**src/rtl/truth_table_sequencer.sv**
```systemverilog
// Purpose : sweeps w,x,y,z through rows 0..15, waits a settle window per row,
//           captures the function block result f_in and offers it as {row_idx,row_data}.
// Latency : first row_valid SETTLE clocks after start; row period SETTLE+1 clocks with row_ready held high.
// Backpressure: row_valid/row_idx/row_data and w,x,y,z hold while row_ready is low; sweep stalls.
//
// Ports:
//   clk, rst_n      clock (rising edge), asynchronous active-low reset
//   start, abort    begin a sweep (IDLE only) / synchronous cancel to IDLE from any state
//   w, x, y, z      stimulus; {w,x,y,z} is the current row number, w is the MSB
//   f_in            function block outputs, bit i = Fi
//   row_valid/row_ready/row_idx/row_data   captured-row output handshake
//   busy, done      busy in SETTLE/EMIT; done is a one-clock pulse after row 15 is accepted
module truth_table_sequencer #(
  parameter int SETTLE  = 12,
  parameter int NUM_OUT = 10
) (
  input  logic               clk,
  input  logic               rst_n,
  input  logic               start,
  input  logic               abort,
  output logic               w,
  output logic               x,
  output logic               y,
  output logic               z,
  input  logic [NUM_OUT-1:0] f_in,
  output logic               row_valid,
  input  logic               row_ready,
  output logic [3:0]         row_idx,
  output logic [NUM_OUT-1:0] row_data,
  output logic               busy,
  output logic               done
);

  // A settle window shorter than one clock is meaningless; clamp to 1.
  localparam int SETTLE_EFF = (SETTLE < 1) ? 1 : SETTLE;
  localparam int CNT_W      = $clog2(SETTLE_EFF + 1);
  localparam logic [CNT_W-1:0] CNT_LAST = CNT_W'(SETTLE_EFF - 1);

  typedef enum logic [1:0] {
    S_IDLE,
    S_SETTLE,
    S_EMIT,
    S_DONE
  } state_t;

  state_t           state;
  logic [3:0]       idx;   // current stimulus row, drives w,x,y,z directly
  logic [CNT_W-1:0] cnt;   // clocks spent in the current settle window

  assign {w, x, y, z} = idx;

  always_ff @(posedge clk or negedge rst_n) begin
    if (!rst_n) begin
      state     <= S_IDLE;
      idx       <= 4'd0;
      cnt       <= '0;
      row_valid <= 1'b0;
      row_idx   <= 4'd0;
      row_data  <= '0;
      busy      <= 1'b0;
      done      <= 1'b0;
    end else if (abort) begin
      // Abort wins over start and over a same-cycle handshake; stimulus holds.
      state     <= S_IDLE;
      row_valid <= 1'b0;
      busy      <= 1'b0;
      done      <= 1'b0;
    end else begin
      case (state)
        S_IDLE: begin
          done <= 1'b0;
          if (start) begin
            idx   <= 4'd0;
            cnt   <= '0;
            busy  <= 1'b1;
            state <= S_SETTLE;
          end
        end

        S_SETTLE: begin
          cnt <= cnt + 1'b1;
          // The edge that ends the window is the SETTLE-th edge after the row change.
          if (cnt == CNT_LAST) begin
            row_data  <= f_in;
            row_idx   <= idx;
            row_valid <= 1'b1;
            state     <= S_EMIT;
          end
        end

        S_EMIT: begin
          if (row_ready) begin
            row_valid <= 1'b0;
            if (idx == 4'hF) begin
              busy  <= 1'b0;
              done  <= 1'b1;
              state <= S_DONE;
            end else begin
              idx   <= idx + 4'd1;
              cnt   <= '0;
              state <= S_SETTLE;
            end
          end
        end

        S_DONE: begin
          done  <= 1'b0;
          state <= S_IDLE;
        end

        default: begin
          state     <= S_IDLE;
          row_valid <= 1'b0;
          busy      <= 1'b0;
          done      <= 1'b0;
        end
      endcase
    end
  end

endmodule

```
**config.mk**
```make
export PLATFORM = ihp-sg13g2
export DESIGN_NAME = truth_table_sequencer
export DESIGN_NICKNAME = d
export VERILOG_FILES = /design/src/rtl/truth_table_sequencer.sv
export SDC_FILE = /design/constraint.sdc
export NUM_CORES = 1
export LEC_CHECK = 0
export ABC_AREA = 1
export BUFFER_PORTS_ARGS = -buffer_cell sg13g2_buf_2
export CELL_PAD_IN_SITES_DETAIL_PLACEMENT = 1
export CELL_PAD_IN_SITES_GLOBAL_PLACEMENT = 2
export CORE_ASPECT_RATIO = 0.9
export CORE_MARGIN = 35
export CORE_UTILIZATION = 36
export CTS_CLUSTER_DIAMETER = 120
export DETAILED_ROUTE_END_ITERATION = 8
export PLACE_DENSITY = 0.83
export SYNTH_ARGS = -nofsm -noshare
export SYNTH_HDL_FRONTEND = slang
export SYNTH_SLANG_ARGS = --single-unit
```
**constraint.sdc**
```tcl
create_clock -name clk -period 1.6 [get_ports clk]
set_clock_uncertainty 0.05 [all_clocks]
set_input_delay 0.24 -clock clk [delete_from_list [all_inputs] [get_ports clk]]
set_output_delay 0.24 -clock clk [all_outputs]
set_load 0.02 [all_outputs]
```
Word-level counts from Yosys, hierarchy flattened
Cells that the tools add are included.
{ "totals": {"regBits": 27} }
{ "op_classes": {"n_addsub": 2, "n_eq_ne": 12, "reduce_logical": 14, "bitwise": 1, "n_mux": 26} }
{ "ops": {"columns": ["cell", "n"], "rows": [
  ["4-bit two-way mux", 5],
  ["3-bit != test (second input constant)", 4],
  ["4-bit one-hot mux with 3 select lines", 1],
  ["3-bit AND reduction", 4],
  ["3-bit nonzero test", 4],
  ["1-bit two-way mux", 10],
  ["2-bit two-way mux", 5],
  ["5-bit AND reduction", 2],
  ["4-bit by 1-bit adder with 4-bit output (second input constant)", 2],
  ["4-bit == test (second input constant)", 2],
  ["2-bit one-hot mux with 4 select lines", 1],
  ["4-bit one-hot mux with 2 select lines", 1],
  ["2-bit != test (second input constant)", 3],
  ["1-bit one-hot mux with 2 select lines", 3],
  ["2-bit == test (second input constant)", 2],
  ["4-bit AND reduction", 1],
  ["2-bit by 1-bit == test with 1-bit output (second input constant)", 1],
  ["2-bit zero test", 1],
  ["2-bit nonzero test", 1],
  ["2-bit OR reduction", 1],
  ["1-bit inverter", 1]
]} }

Longest topological paths before layout
Gate-level depths: netlist of run 1.
{ "logic_depth": {"ltp_word": 5, "ltp_mapped": 8, "ltp_nobuf": 8} }

Worst setup path after synthesis of run 1
Ideal clock, no wire load.
{ "synth_timing": {"path_type": "reg-to-reg", "start": "register idx[1]", "end": "register idx[1]", "path_slack_ps": 671, "setup_ps": 128, "t_arrival_ps": 750, "stages_incl_launch_ff": 7, "period_less_slack_ps": 929, "cell_sequence": "dfrbpq_1 -> nand2_2 -> nor3_1 -> nand2_1 -> nand2_2 -> nand2_1 -> o21ai_1"} }
{ "synth_via": {"elab_chain_len": 4, "elab_cells_between_ends": 7} }
{ "synth_rtl": {"columns": ["element", "line", "text"], "rows": [
  ["start, declared", "47", "logic [3:0] idx;"],
  ["start signal, assigned", "99", "idx <= idx + 4'd1;"],
  ["4-bit by 1-bit adder with 4-bit output", "99", null],
  ["4-bit two-way mux", "94", "if (idx == 4'hF) begin"],
  ["4-bit two-way mux", "92", "if (row_ready) begin"],
  ["4-bit one-hot mux with 2 select lines", "69", "case (state)"]
]} }
Several ways; a longest one is shown, not always the timed one. The select of a mux whose other input is x is not followed.
A chain may end at the register's enable or synchronous reset.

Worst setup path after layout of run 1
{ "layout_timing": {"start": "register cnt[0]", "end": "register row_data[0]"} }
{ "layout_via": {"elab_chain_len": 2} }
{ "layout_rtl": {"columns": ["element", "line", "text"], "rows": [
  ["start, declared", "48", "logic [CNT_W-1:0] cnt;"],
  ["start signal, assigned", "81", "cnt <= cnt + 1'b1;"],
  ["4-bit == test", "83", "if (cnt == CNT_LAST) begin"],
  ["3-bit AND reduction (no source line)", null, null],
  ["end signal, assigned", "84", "row_data <= f_in;"],
  ["end, declared", "29", "output logic [NUM_OUT-1:0] row_data,"]
]} }
No other way between the ends.

==> summary.md, run 1 <==
| Metric | Value |
|---|---|
| Outcome | `finished, final reports clean` |
| Count of final max-slew check failures | `0` |
| Row Count | `19` |
| Post CTS Setup Buffer Count | `0` |
| Initial Util | `roughly two fifths` |
| Grt ovf | `0` |
| Mapped Cells | `160` |
| Worst-path clk slew | `0.05 ns` |
| CTS resizes | `0` |
| Top post-synthesis cells by area | `dfrbpq_1 (55%), nand2_1 (13%), o21ai_1 (6.8%)` |
| Die W | `about 160 um` |
| H-tree levels | `2` |
| CTS Buf Count | `5` |
| Detailed placement HPWL | `4580 um` |
| Maximum VDD drop | `about 4.6 mV` |
| Critical path launch point type | `register` |
| Net Count, Synth | `around 180` |
| Setup TNS | `0 ns` |
| Critical path depth | `5` |
| Vias in the first global route | `~1300` |
| DRC Markers | `0` |
| CTS hold repair buffers | `0` |
| DRT Pass-1 Iters | `4` |
| WP data arrival | `~1.2 ns` |
| Final hold vios | `0` |
| Mapped Area | `2390 um^2` |
| Worst Setup SP | `cnt[0]$_DFFE_PN0P_` |
| Reg2reg end | `row_data[0]$_DFFE_PN0P_` |
| Worst Path Buf+Inv | `1` |
| Largest net degree at the start of global routing | `9` |
| Worst Setup EP | `row_data[0]$_DFFE_PN0P_` |
| Syn avg cell area | `14.9 um^2` |
| Synthesis warning total | `1` |
| I/O pin count | `36` |
| DR iter-0 viols | `58` |
| Well-Tap Cells | `0` |
| Slew @ Worst Pin | `approximately 0.27 ns` |
| WHS | `around 0.16 ns` |
| Pwr/cell area | `between 400 and 500 nW/um^2` |
| Clock Path Buffers | `2` |
| F_max | `between 800 and 900 MHz` |
| Die area | `23000 um^2` |
| Critical Path RT | `about 1.6 ns` |
| Hold Path Class | `in -> reg` |
| Via count | `roughly 1100` |
| Number of port buffers | `35` |
| DRT antenna net count | `0` |
| Share of the synthesized area in the top cell type | `a little under three fifths` |
| Global-route wire length before repair | `about 8300 um` |
| Post-synth cell types | `18` |
| Worst reg-to-reg setup slack | `between 0.4 and 0.5 ns` |
| CP endpoint kind | `register` |
| RePlAce Congestion | `about 0.50` |
| Slowest CP cell | `nand3_1` |
| Vias/cell | `about 5.5` |
| Tmin final | `1.16 ns` |
| Relative slew slack | `about nine tenths` |
| CTS Root Buffer Type | `buf_4` |
| Routed len/inst | `26.8 um` |
| CTS tree | `done` |
| CP Max Fanout | `8` |
| CTS sink cnt | `27` |
| Final nets | `between 200 and 250` |
| Yosys top cell by area | `dfrbpq_1` |
| Synth Register Bits | `27` |
| Final WL | `around 5500 um` |
| Tcrit/Tclk final | `slightly above 70%` |
| Fillers | `461` |
| GR Util All Layers | `3.34%` |
| Worst path max stage delay | `approximately 0.25 ns` |
| Sequential area share after synthesis | `between 50% and 60%` |
| Largest delay share family, worst path | `simple AND/OR/NAND/NOR gates` |
| RSZ-0062 raised after global routing | `no` |
| Die Ht | `~150 um` |
| Critical-path cell list | `nand2_2 -> nor3_2 -> nand3_1 -> buf_1 -> o21ai_1` |
| Worst R2R Path Depth | `5` |
| Syn-to-layout area delta | `16.4%` |
| Worst-skew pair later-pin latency | `about 0.20 ns` |
| MaxCap Viol Count | `0` |
| Final setup fails | `0` |
| Share of cells above drive strength 1 | `22.8%` |
| Antenna violations before repair | `0` |
| Origin of the critical flop-to-flop path | `cnt[0]$_DFFE_PN0P_` |
| Setup CP Type | `reg -> reg` |
| Max-fanout violation count | `0` |
| Leakage Power | `~200 nW` |
| Core area | `between 6000 and 7000 um^2` |
| Number of diodes | `0` |
==> worst reg2reg max path, stage by stage (launching register included) <==
cell and delay [ns]:
dfrbpq_1 0.23, nand2_2 0.09, nor3_2 0.12, nand3_1 0.25, buf_1 0.19, o21ai_1 0.11
==> placed cells by master, fill, tap and decap left out, types with 2 or more instances in the layout <==
master	netlist	final
nand2_1	42	42
buf_2	0	35
dfrbpq_1	27	27
inv_1	25	26
o21ai_1	18	18
nor2_1	16	16
buf_1	0	8
nand3_1	6	6
a21oi_1	6	6
nor3_1	5	5
buf_4	1	5
nand2_2	4	4
nor2b_1	2	2
==> per-layer routing <==
layer   wire length (um)  track usage (%)
Metal2              3230             8.11
Metal3              2270             5.49
Metal4                14                0
Metal5                 0                0
==> kinds of logic (layout without fill, tap and decap cells) <==
kind of cell / Yosys count / after routing / share of synthesized area [%]
flip-flops: 27 / 27 / 55.3
AO/OA/AOI/OAI: 24 / 24 / 9.10
buffers and inverters: 28 / 74 / 8.27
AND/OR/NAND/NOR: 81 / 81 / 27.3
==> worst min-delay path by stage <==
stage                         endpoint          startpoint  cells past startpoint
2_1_floorplan       cnt[1]$_DFFE_PN0P_  cnt[1]$_DFFE_PN0P_                      2
3_3_place_gp          done$_DFFE_PN0P_    done$_DFFE_PN0P_                      2
3_5_place_dp          done$_DFFE_PN0P_    done$_DFFE_PN0P_                      2
4_1_cts        row_data[1]$_DFFE_PN0P_             f_in[1]                      3
5_1_grt        row_data[7]$_DFFE_PN0P_             f_in[7]                      3
6_report       row_data[1]$_DFFE_PN0P_             f_in[1]                      3
==> registers in the layout, indices dropped and copies added, names as in the netlist <==
name	flops
row_idx	4
idx	4
done	1
row_data	10
busy	1
state	2
cnt	4
row_valid	1
==> synth_stat cells, drive strengths merged <==
master / number
a21oi: 6
and2: 1
buf: 3
dfrbpq: 27
inv: 25
nand2: 46
nand3: 6
nand3b: 1
nor2: 17
nor2b: 3
nor3: 6
o21ai: 18
or2: 1
==> where the power goes <==
group	switching (mW)	total, mW	internal, mW
Clock	0.141	0.259	0.117
Sequential	0.0230	0.981	0.958
Combinational	0.0919	0.141	0.0495
==> metrics by stage <==
step / util, % / power (mW) / cell area, um^2 / std cells / setup WS, ns
final: 45.4 / 1.38 / 2780 / 206 / 0.441
after global routing: 45.4 / 1.44 / 2780 / 206 / 0.327
after CTS: 45.4 / 1.40 / 2780 / 206 / 0.427
after detailed placement: 44.1 / 1.14 / 2710 / 200 / 0.443
after global placement: 44.1 / 1.13 / 2710 / 200 / 0.513
after floorplan: - / 1.08 / 2390 / 160 / 0.671
==> final cells by class <==
cell class | instances | area (um^2) | area share, %
sequential | 27 | 1320 | 47.5
multi-input combinational | 105 | 871 | 31.3
clock inverter | 1 | 5.44 | 0.196
timing repair buffer | 43 | 376 | 13.5
inverter | 25 | 136 | 4.89
clock buffer | 5 | 72.6 | 2.61
(Power assumes the default switching activity.)
==> inputs of run 2 (changes only) <==
--- a/config.mk
+++ b/config.mk
@@ -11,10 +11,10 @@
 export CELL_PAD_IN_SITES_GLOBAL_PLACEMENT = 2
 export CORE_ASPECT_RATIO = 0.9
 export CORE_MARGIN = 35
-export CORE_UTILIZATION = 36
+export CORE_UTILIZATION = 33
 export CTS_CLUSTER_DIAMETER = 120
 export DETAILED_ROUTE_END_ITERATION = 8
-export PLACE_DENSITY = 0.83
+export PLACE_DENSITY = 0.77
 export SYNTH_ARGS = -nofsm -noshare
 export SYNTH_HDL_FRONTEND = slang
 export SYNTH_SLANG_ARGS = --single-unit
==> constraint.sdc (replaced) <==
create_clock -name clk -period 1.1 [get_ports clk]
set_clock_uncertainty 0.05 [all_clocks]
set_input_delay 0.165 -clock clk [delete_from_list [all_inputs] [get_ports clk]]
set_output_delay 0.165 -clock clk [all_outputs]
set_load 0.02 [all_outputs]
==> summary.md, run 2 (synthesis gave the netlist of run 1 again) <==
| Metric | Value |
|---|---|
| Outcome | `finished, final reports clean` |
| Commonest non-fill, non-tap cell in the layout | `nand2_1` |
| Die Ht | `151 um` |
| Pre-CTS WS | `~0.06 ns` |
| Syn-to-layout area delta | `18.6%` |
| Worst-skew pair later-pin latency | `roughly 0.2 ns` |
| Hold Path Class | `in -> reg` |
| MaxCap Viol Count | `0` |
| Slew @ Worst Pin | `between 0.15 and 0.2 ns` |
| Largest net degree at the start of global routing | `9` |
| Final WL | `5330 um` |
| RePlAce Congestion | `~0.5` |
| Pint | `around 1.6 mW` |
| Final hold vios | `0` |
| Final setup fails | `0` |
| P_sw | `about 0.37 mW` |
| Post CTS Setup Buffer Count | `0` |
| Die area | `24100 um^2` |
| Post-DP Area | `2740 um^2` |
| Detailed placement HPWL | `roughly 4600 um` |
| Pwr/cell area | `between 700 and 800 nW/um^2` |
| GR Util All Layers | `3.03%` |
| Setup CP Type | `reg -> reg` |
| Vias/cell | `5.20` |
| Grt ovf | `0` |
| H-tree levels | `2` |
| Most frequent cells in the layout | `nand2_1 (41), buf_2 (38), inv_1 (26), dfrbpq_1 (25), o21ai_1 (18)` |
| Hold Crit Depth | `3` |
| Max-fanout violation count | `0` |
| Count of final max-slew check failures | `0` |
| Number of port buffers | `35` |
| Worst-path clk slew | `approximately 0.05 ns` |
| Comb power frac | `10.6%` |
| Number of diodes | `0` |
| CP Max Fanout | `8` |
| Clk pwr share | `18.5%` |
| Critical Path RT | `around 1.1 ns` |
| Leakage Power | `236 nW` |
| Metal3 global-route usage | `3.98%` |
| Via count | `~1100` |
| Tcrit/Tclk final | `between 80% and 90%` |
| I/O pin count | `36` |
| Core area | `6750 um^2` |
| DR iter-0 viols | `36` |
| Global-route wire length before repair | `between 8000 and 9000 um` |
| Final Total Pwr | `slightly above 2 mW` |
| DRT antenna net count | `0` |
| Initial Util | `a little over a third` |
| Net Sw Frac | `18.5%` |
| CTS tree | `done` |
| Share of cells above drive strength 1 | `a little over a quarter` |
| Clock Path Buffers | `2` |
| GRT Metal2 Usage | `slightly below 9%` |
| WP data arrival | `1.00 ns` |
| Maximum VDD drop | `4.19 mV` |
| CTS sink cnt | `27` |
| Worst R2R Path Depth | `6` |
| Die W | `160 um` |
| Setup TNS | `0 ns` |
| Busiest grt layer | `Metal2` |
| Critical path launch point type | `register` |
| Metal4 usage | `0%` |
| Relative slew slack | `93.2%` |
| Routed len/inst | `25.4 um` |
| Well-Tap Cells | `0` |
| Final nets | `approximately 230` |
| Post-route setup slack | `approximately 0.11 ns` |
| CTS Buf Count | `5` |
| RSZ-0062 raised after global routing | `no` |
| Design Area, Final | `about 2800 um^2` |
| F_max | `1010 MHz` |
| Vias in the first global route | `about 1200` |
| Max FFs per register | `10` |
| WHS | `slightly above 0.09 ns` |
| Row Count | `20` |
| Tmin final | `approximately 1 ns` |
| DRT Pass-1 Iters | `4` |
| Sequential share of power | `a little under three quarters` |
| Antenna violations before repair | `0` |
| CTS Root Buffer Type | `buf_4` |
| Top reg by flops | `row_data` |
| DRC Markers | `0` |
| CP endpoint kind | `register` |
==> run 2: cell count changes in the layout (fill, tap and decap cells not counted) <==
cell      change
buf_2         +3
buf_4         +1
dfrbpq_1      -2
dfrbpq_2      +2
nand2_1       -1
nand2_2       +1
nor2_1        -1
nor2_2        +1
==> run 2: layer usage <==
layer | up-vias | wire, um | part of all wire, %
Metal2 | 460 | 3450 | 65
Metal1 | 625 | - | -
Metal4 | 0 | 37 | 0.69
Metal3 | 6 | 1840 | 35
Metal5 | - | 0 | 0
==> run 2: power groups by stage <==
stage	combinational, mW	clock (mW)	sequential, mW
after floorplan	0.117	0	1.45
after global placement	0.207	0	1.44
after detailed placement	0.216	0	1.44
after CTS	0.217	0.388	1.42
after global routing	0.244	0.427	1.43
final	0.214	0.373	1.43
==> run 2: path summary, 6_finish.rpt <==
| check | slack [ns] | endpoint | startpoint |
|---|---|---|---|
| max | 0.11 | row_data[9]$_DFFE_PN0P_ | state[0]$_DFFE_PN0P_ |
| min | 0.09 | row_data[3]$_DFFE_PN0P_ | f_in[3] |
| max reg2reg | 0.11 | row_data[9]$_DFFE_PN0P_ | state[0]$_DFFE_PN0P_ |
| min reg2reg | 0.24 | done$_DFFE_PN0P_ | done$_DFFE_PN0P_ |
| max in group asynchronous | 0.61 | row_idx[2]$_DFFE_PN0P_ | rst_n |
| min in group asynchronous | 0.15 | row_idx[0]$_DFFE_PN0P_ | rst_n |
==> run 2: cell type report <==
class,count,area [um^2]
fillers,494,3910
flip-flops and latches,27,1330
multi-input cells,105,878
repair buffers,47,417
inverters,25,136
clock buffers,5,72.6
clock inverters,1,5.44
==> run 2: stage by stage <==
step	utilization [%]	cells
2_1_floorplan	-	160
3_3_place_gp	40.6	204
3_5_place_dp	40.6	204
4_1_cts	41.8	210
5_1_grt	42.0	210
6_report	42.0	210
==> run 2: critical path, stage by stage, from the launching register on <==
cell and delay, ns:
dfrbpq_1 0.22, inv_1 0.08, nor2_2 0.09, nand3_1 0.10, buf_4 0.11, buf_2 0.11, o21ai_1 0.09
==> run 2: timing repair <==
item,CTS,global route
hold buffers,0,0
resized for setup,0,6
endpoints found under the setup margin,0,18
==> inputs of run 3 (changes only) <==
==> constraint.sdc (replaced) <==
create_clock -name clk -period 1.1 [get_ports clk]
set_clock_uncertainty 0.05 [all_clocks]
set_input_delay 0.275 -clock clk [delete_from_list [all_inputs] [get_ports clk]]
set_output_delay 0.275 -clock clk [all_outputs]
set_load 0.02 [all_outputs]
==> summary.md, run 3 (synthesis gave the netlist of run 1 again) <==
| Metric | Value |
|---|---|
| DRT Pass-1 Iters | `4` |
| Tmin final | `between 1 and 1.5 ns` |
| Slowest CP cell | `dfrbpq_1` |
| Number of port buffers | `35` |
| Routed len/inst | `roughly 26 um` |
| Initial Util | `between 30% and 40%` |
| Critical path launch point type | `register` |
| Hold Crit Depth | `3` |
| Critical-path cell list | `inv_1 -> nor2_2 -> nand3_1 -> buf_4 -> buf_1 -> o21ai_1` |
| Worst R2R Path Depth | `6` |
| Metal4 usage | `0%` |
| Post CTS Setup Buffer Count | `0` |
| MaxCap Viol Count | `0` |
| Top reg by flops | `row_data` |
| Routed Metal2 length | `3340 um` |
| Maximum VDD drop | `~7.8 mV` |
| CP Max Fanout | `7` |
| I/O pin count | `36` |
| Worst Path Buf+Inv | `3` |
| H-tree levels | `2` |
| CP endpoint kind | `register` |
| Final hold vios | `0` |
| Busiest grt layer | `Metal2` |
| Global-route wire length before repair | `8270 um` |
| Hold Path Class | `in -> reg` |
| CTS tree | `done` |
| Tcrit/Tclk final | `between 90% and 100%` |
| Fillers | `517` |
| Die area | `around 24000 um^2` |
| Slew @ Worst Pin | `0.163 ns` |
| Syn-to-layout area delta | `18.4%` |
| Largest delay share family, worst path | `buffers and inverters` |
| Share of cells above drive strength 1 | `between 20% and 30%` |
| Worst reg-to-reg setup slack | `slightly below 0.1 ns` |
| GRT Metal2 Usage | `between 8 and 9%` |
| Die Ht | `151 um` |
| Vias in the first global route | `about 1300` |
| CTS Root Buffer Type | `buf_4` |
| Antenna violations before repair | `0` |
| WHS | `0.198 ns` |
| Sequential cell area | `about 1300 um^2` |
| GR Util All Layers | `between 3 and 4%` |
| Worst-path clk slew | `approximately 0.050 ns` |
| CTS Buf Count | `5` |
| Setup TNS | `0 ns` |
| Leakage Power | `about 230 nW` |
| Number of diodes | `0` |
| Setup CP Type | `reg -> reg` |
| Routed length on Metal3 | `2060 um` |
| Worst-skew pair later-pin latency | `roughly 0.2 ns` |
| CTS sink cnt | `27` |
| Most frequent cells in the layout | `nand2_1 (41), buf_2 (39), dfrbpq_1 (27), inv_1 (26), o21ai_1 (18)` |
| Critical Path RT | `between 1 and 1.5 ns` |
| Commonest non-fill, non-tap cell in the layout | `nand2_1` |
| Final WL | `5410 um` |
| F_max | `999 MHz` |
| RSZ-0062 raised after global routing | `no` |
| Metal3 global-route usage | `4.35%` |
| Final setup fails | `0` |
| Outcome | `finished, final reports clean` |
| Row Count | `20` |
| Via count | `approximately 1100` |
| Multi-input logic area | `a little under 900 um^2` |
| Max-fanout violation count | `0` |
| Vias/cell | `roughly 5.4` |
| Largest net degree at the start of global routing | `9` |
| DRC Markers | `0` |
| DRT antenna net count | `0` |
| Detailed placement HPWL | `~4500 um` |
| Relative slew slack | `between 90% and 100%` |
| Die W | `160 um` |
| Hold Path Sink | `row_data[0]$_DFFE_PN0P_` |
| Worst path max stage delay | `0.21 ns` |
| CTS hold repair buffers | `0` |
| Count of final max-slew check failures | `0` |
| RePlAce Congestion | `approximately 0.48` |
| Clock Path Buffers | `2` |
| Core area | `between 6000 and 7000 um^2` |
| Grt ovf | `0` |
| WP data arrival | `1.02 ns` |
| Well-Tap Cells | `0` |
| Max FFs per register | `10` |
| Reg2reg end | `row_idx[1]$_DFFE_PN0P_` |
| Hold path startpoint | `f_in[0]` |
| Final nets | `~230` |
| Metal4 WL | `10 um` |
| DR iter-0 viols | `53` |
| Origin of the critical flop-to-flop path | `state[0]$_DFFE_PN0P_` |
| Pwr/cell area | `712 nW/um^2` |
-- run 3: cell count changes in the layout (fill, tap and decap cells not counted) --
cell	delta
dfrbpq_2	-2
nor2_2	-1
buf_1	-1
nor2_1	+1
dfrbpq_1	+2
buf_2	+1
-- run 3: worst max path at each step --
stage                             end                  from  cells after the start  slack, ns
2_1_floorplan      idx[1]$_DFFE_PN0P_    idx[1]$_DFFE_PN0P_                      6       0.17
3_5_place_dp     state[1]$_DFFE_PN0P_                 abort                      9    -0.0005
3_3_place_gp     state[1]$_DFFE_PN0P_                 abort                      9      0.008
4_1_cts            cnt[2]$_DFFE_PN0P_    idx[1]$_DFFE_PN0P_                      8       0.07
6_report       row_idx[1]$_DFFE_PN0P_  state[0]$_DFFE_PN0P_                      6        0.1
5_1_grt        row_idx[2]$_DFFE_PN0P_  state[0]$_DFFE_PN0P_                      6      0.004
-- run 3: power by group --
part           internal, mW  total [mW]  switching, mW
registers              1.39        1.42         0.0307
logic                0.0745       0.209          0.135
clock network         0.171       0.381          0.210
total                  1.64        2.01          0.375
-- run 3: layer usage --
layer	vias up	share of wire [%]
Metal4	0	0.18
Metal2	519	62
Metal1	618	-
Metal3	2	38
Metal5	-	0
-- run 3: final cells by class --
cell class                      instances  area share (%)
Sequential cell                        27            46.7
Inverter                               25            4.81
Clock inverter                          1           0.192
Multi-Input combinational cell        105            30.9
Clock buffer                            5            2.56
Timing Repair Buffer                   47            14.8
-- run 3: stage by stage --
| stage | power (mW) | utilization, % | cell area (um^2) | setup WS, ns | instances |
|---|---|---|---|---|---|
| 3_3_place_gp | 1.65 | 40.7 | 2750 | 0.00847 | 204 |
| 3_5_place_dp | 1.65 | 40.7 | 2750 | -0.000471 | 204 |
| 5_1_grt | 2.09 | 41.9 | 2830 | 0.00423 | 210 |
| 4_1_cts | 2.03 | 41.9 | 2830 | 0.0687 | 210 |
| 6_report | 2.01 | 41.9 | 2830 | 0.0989 | 210 |
| 2_1_floorplan | 1.56 | - | 2390 | 0.171 | 160 |
-- run 3: repair_timing --
item / 4_1_cts / 5_1_grt
hold endpoints to repair: 0 / 0
endpoints found under the setup margin: 0 / 4
resized for setup: 0 / 1
-- run 3: worst reg2reg max path, stage delays in order (launching register included) --
cell and delay, ns:
dfrbpq_1 0.21, inv_1 0.08, nor2_2 0.11, nand3_1 0.10, buf_4 0.11, buf_1 0.12
o21ai_1 0.09
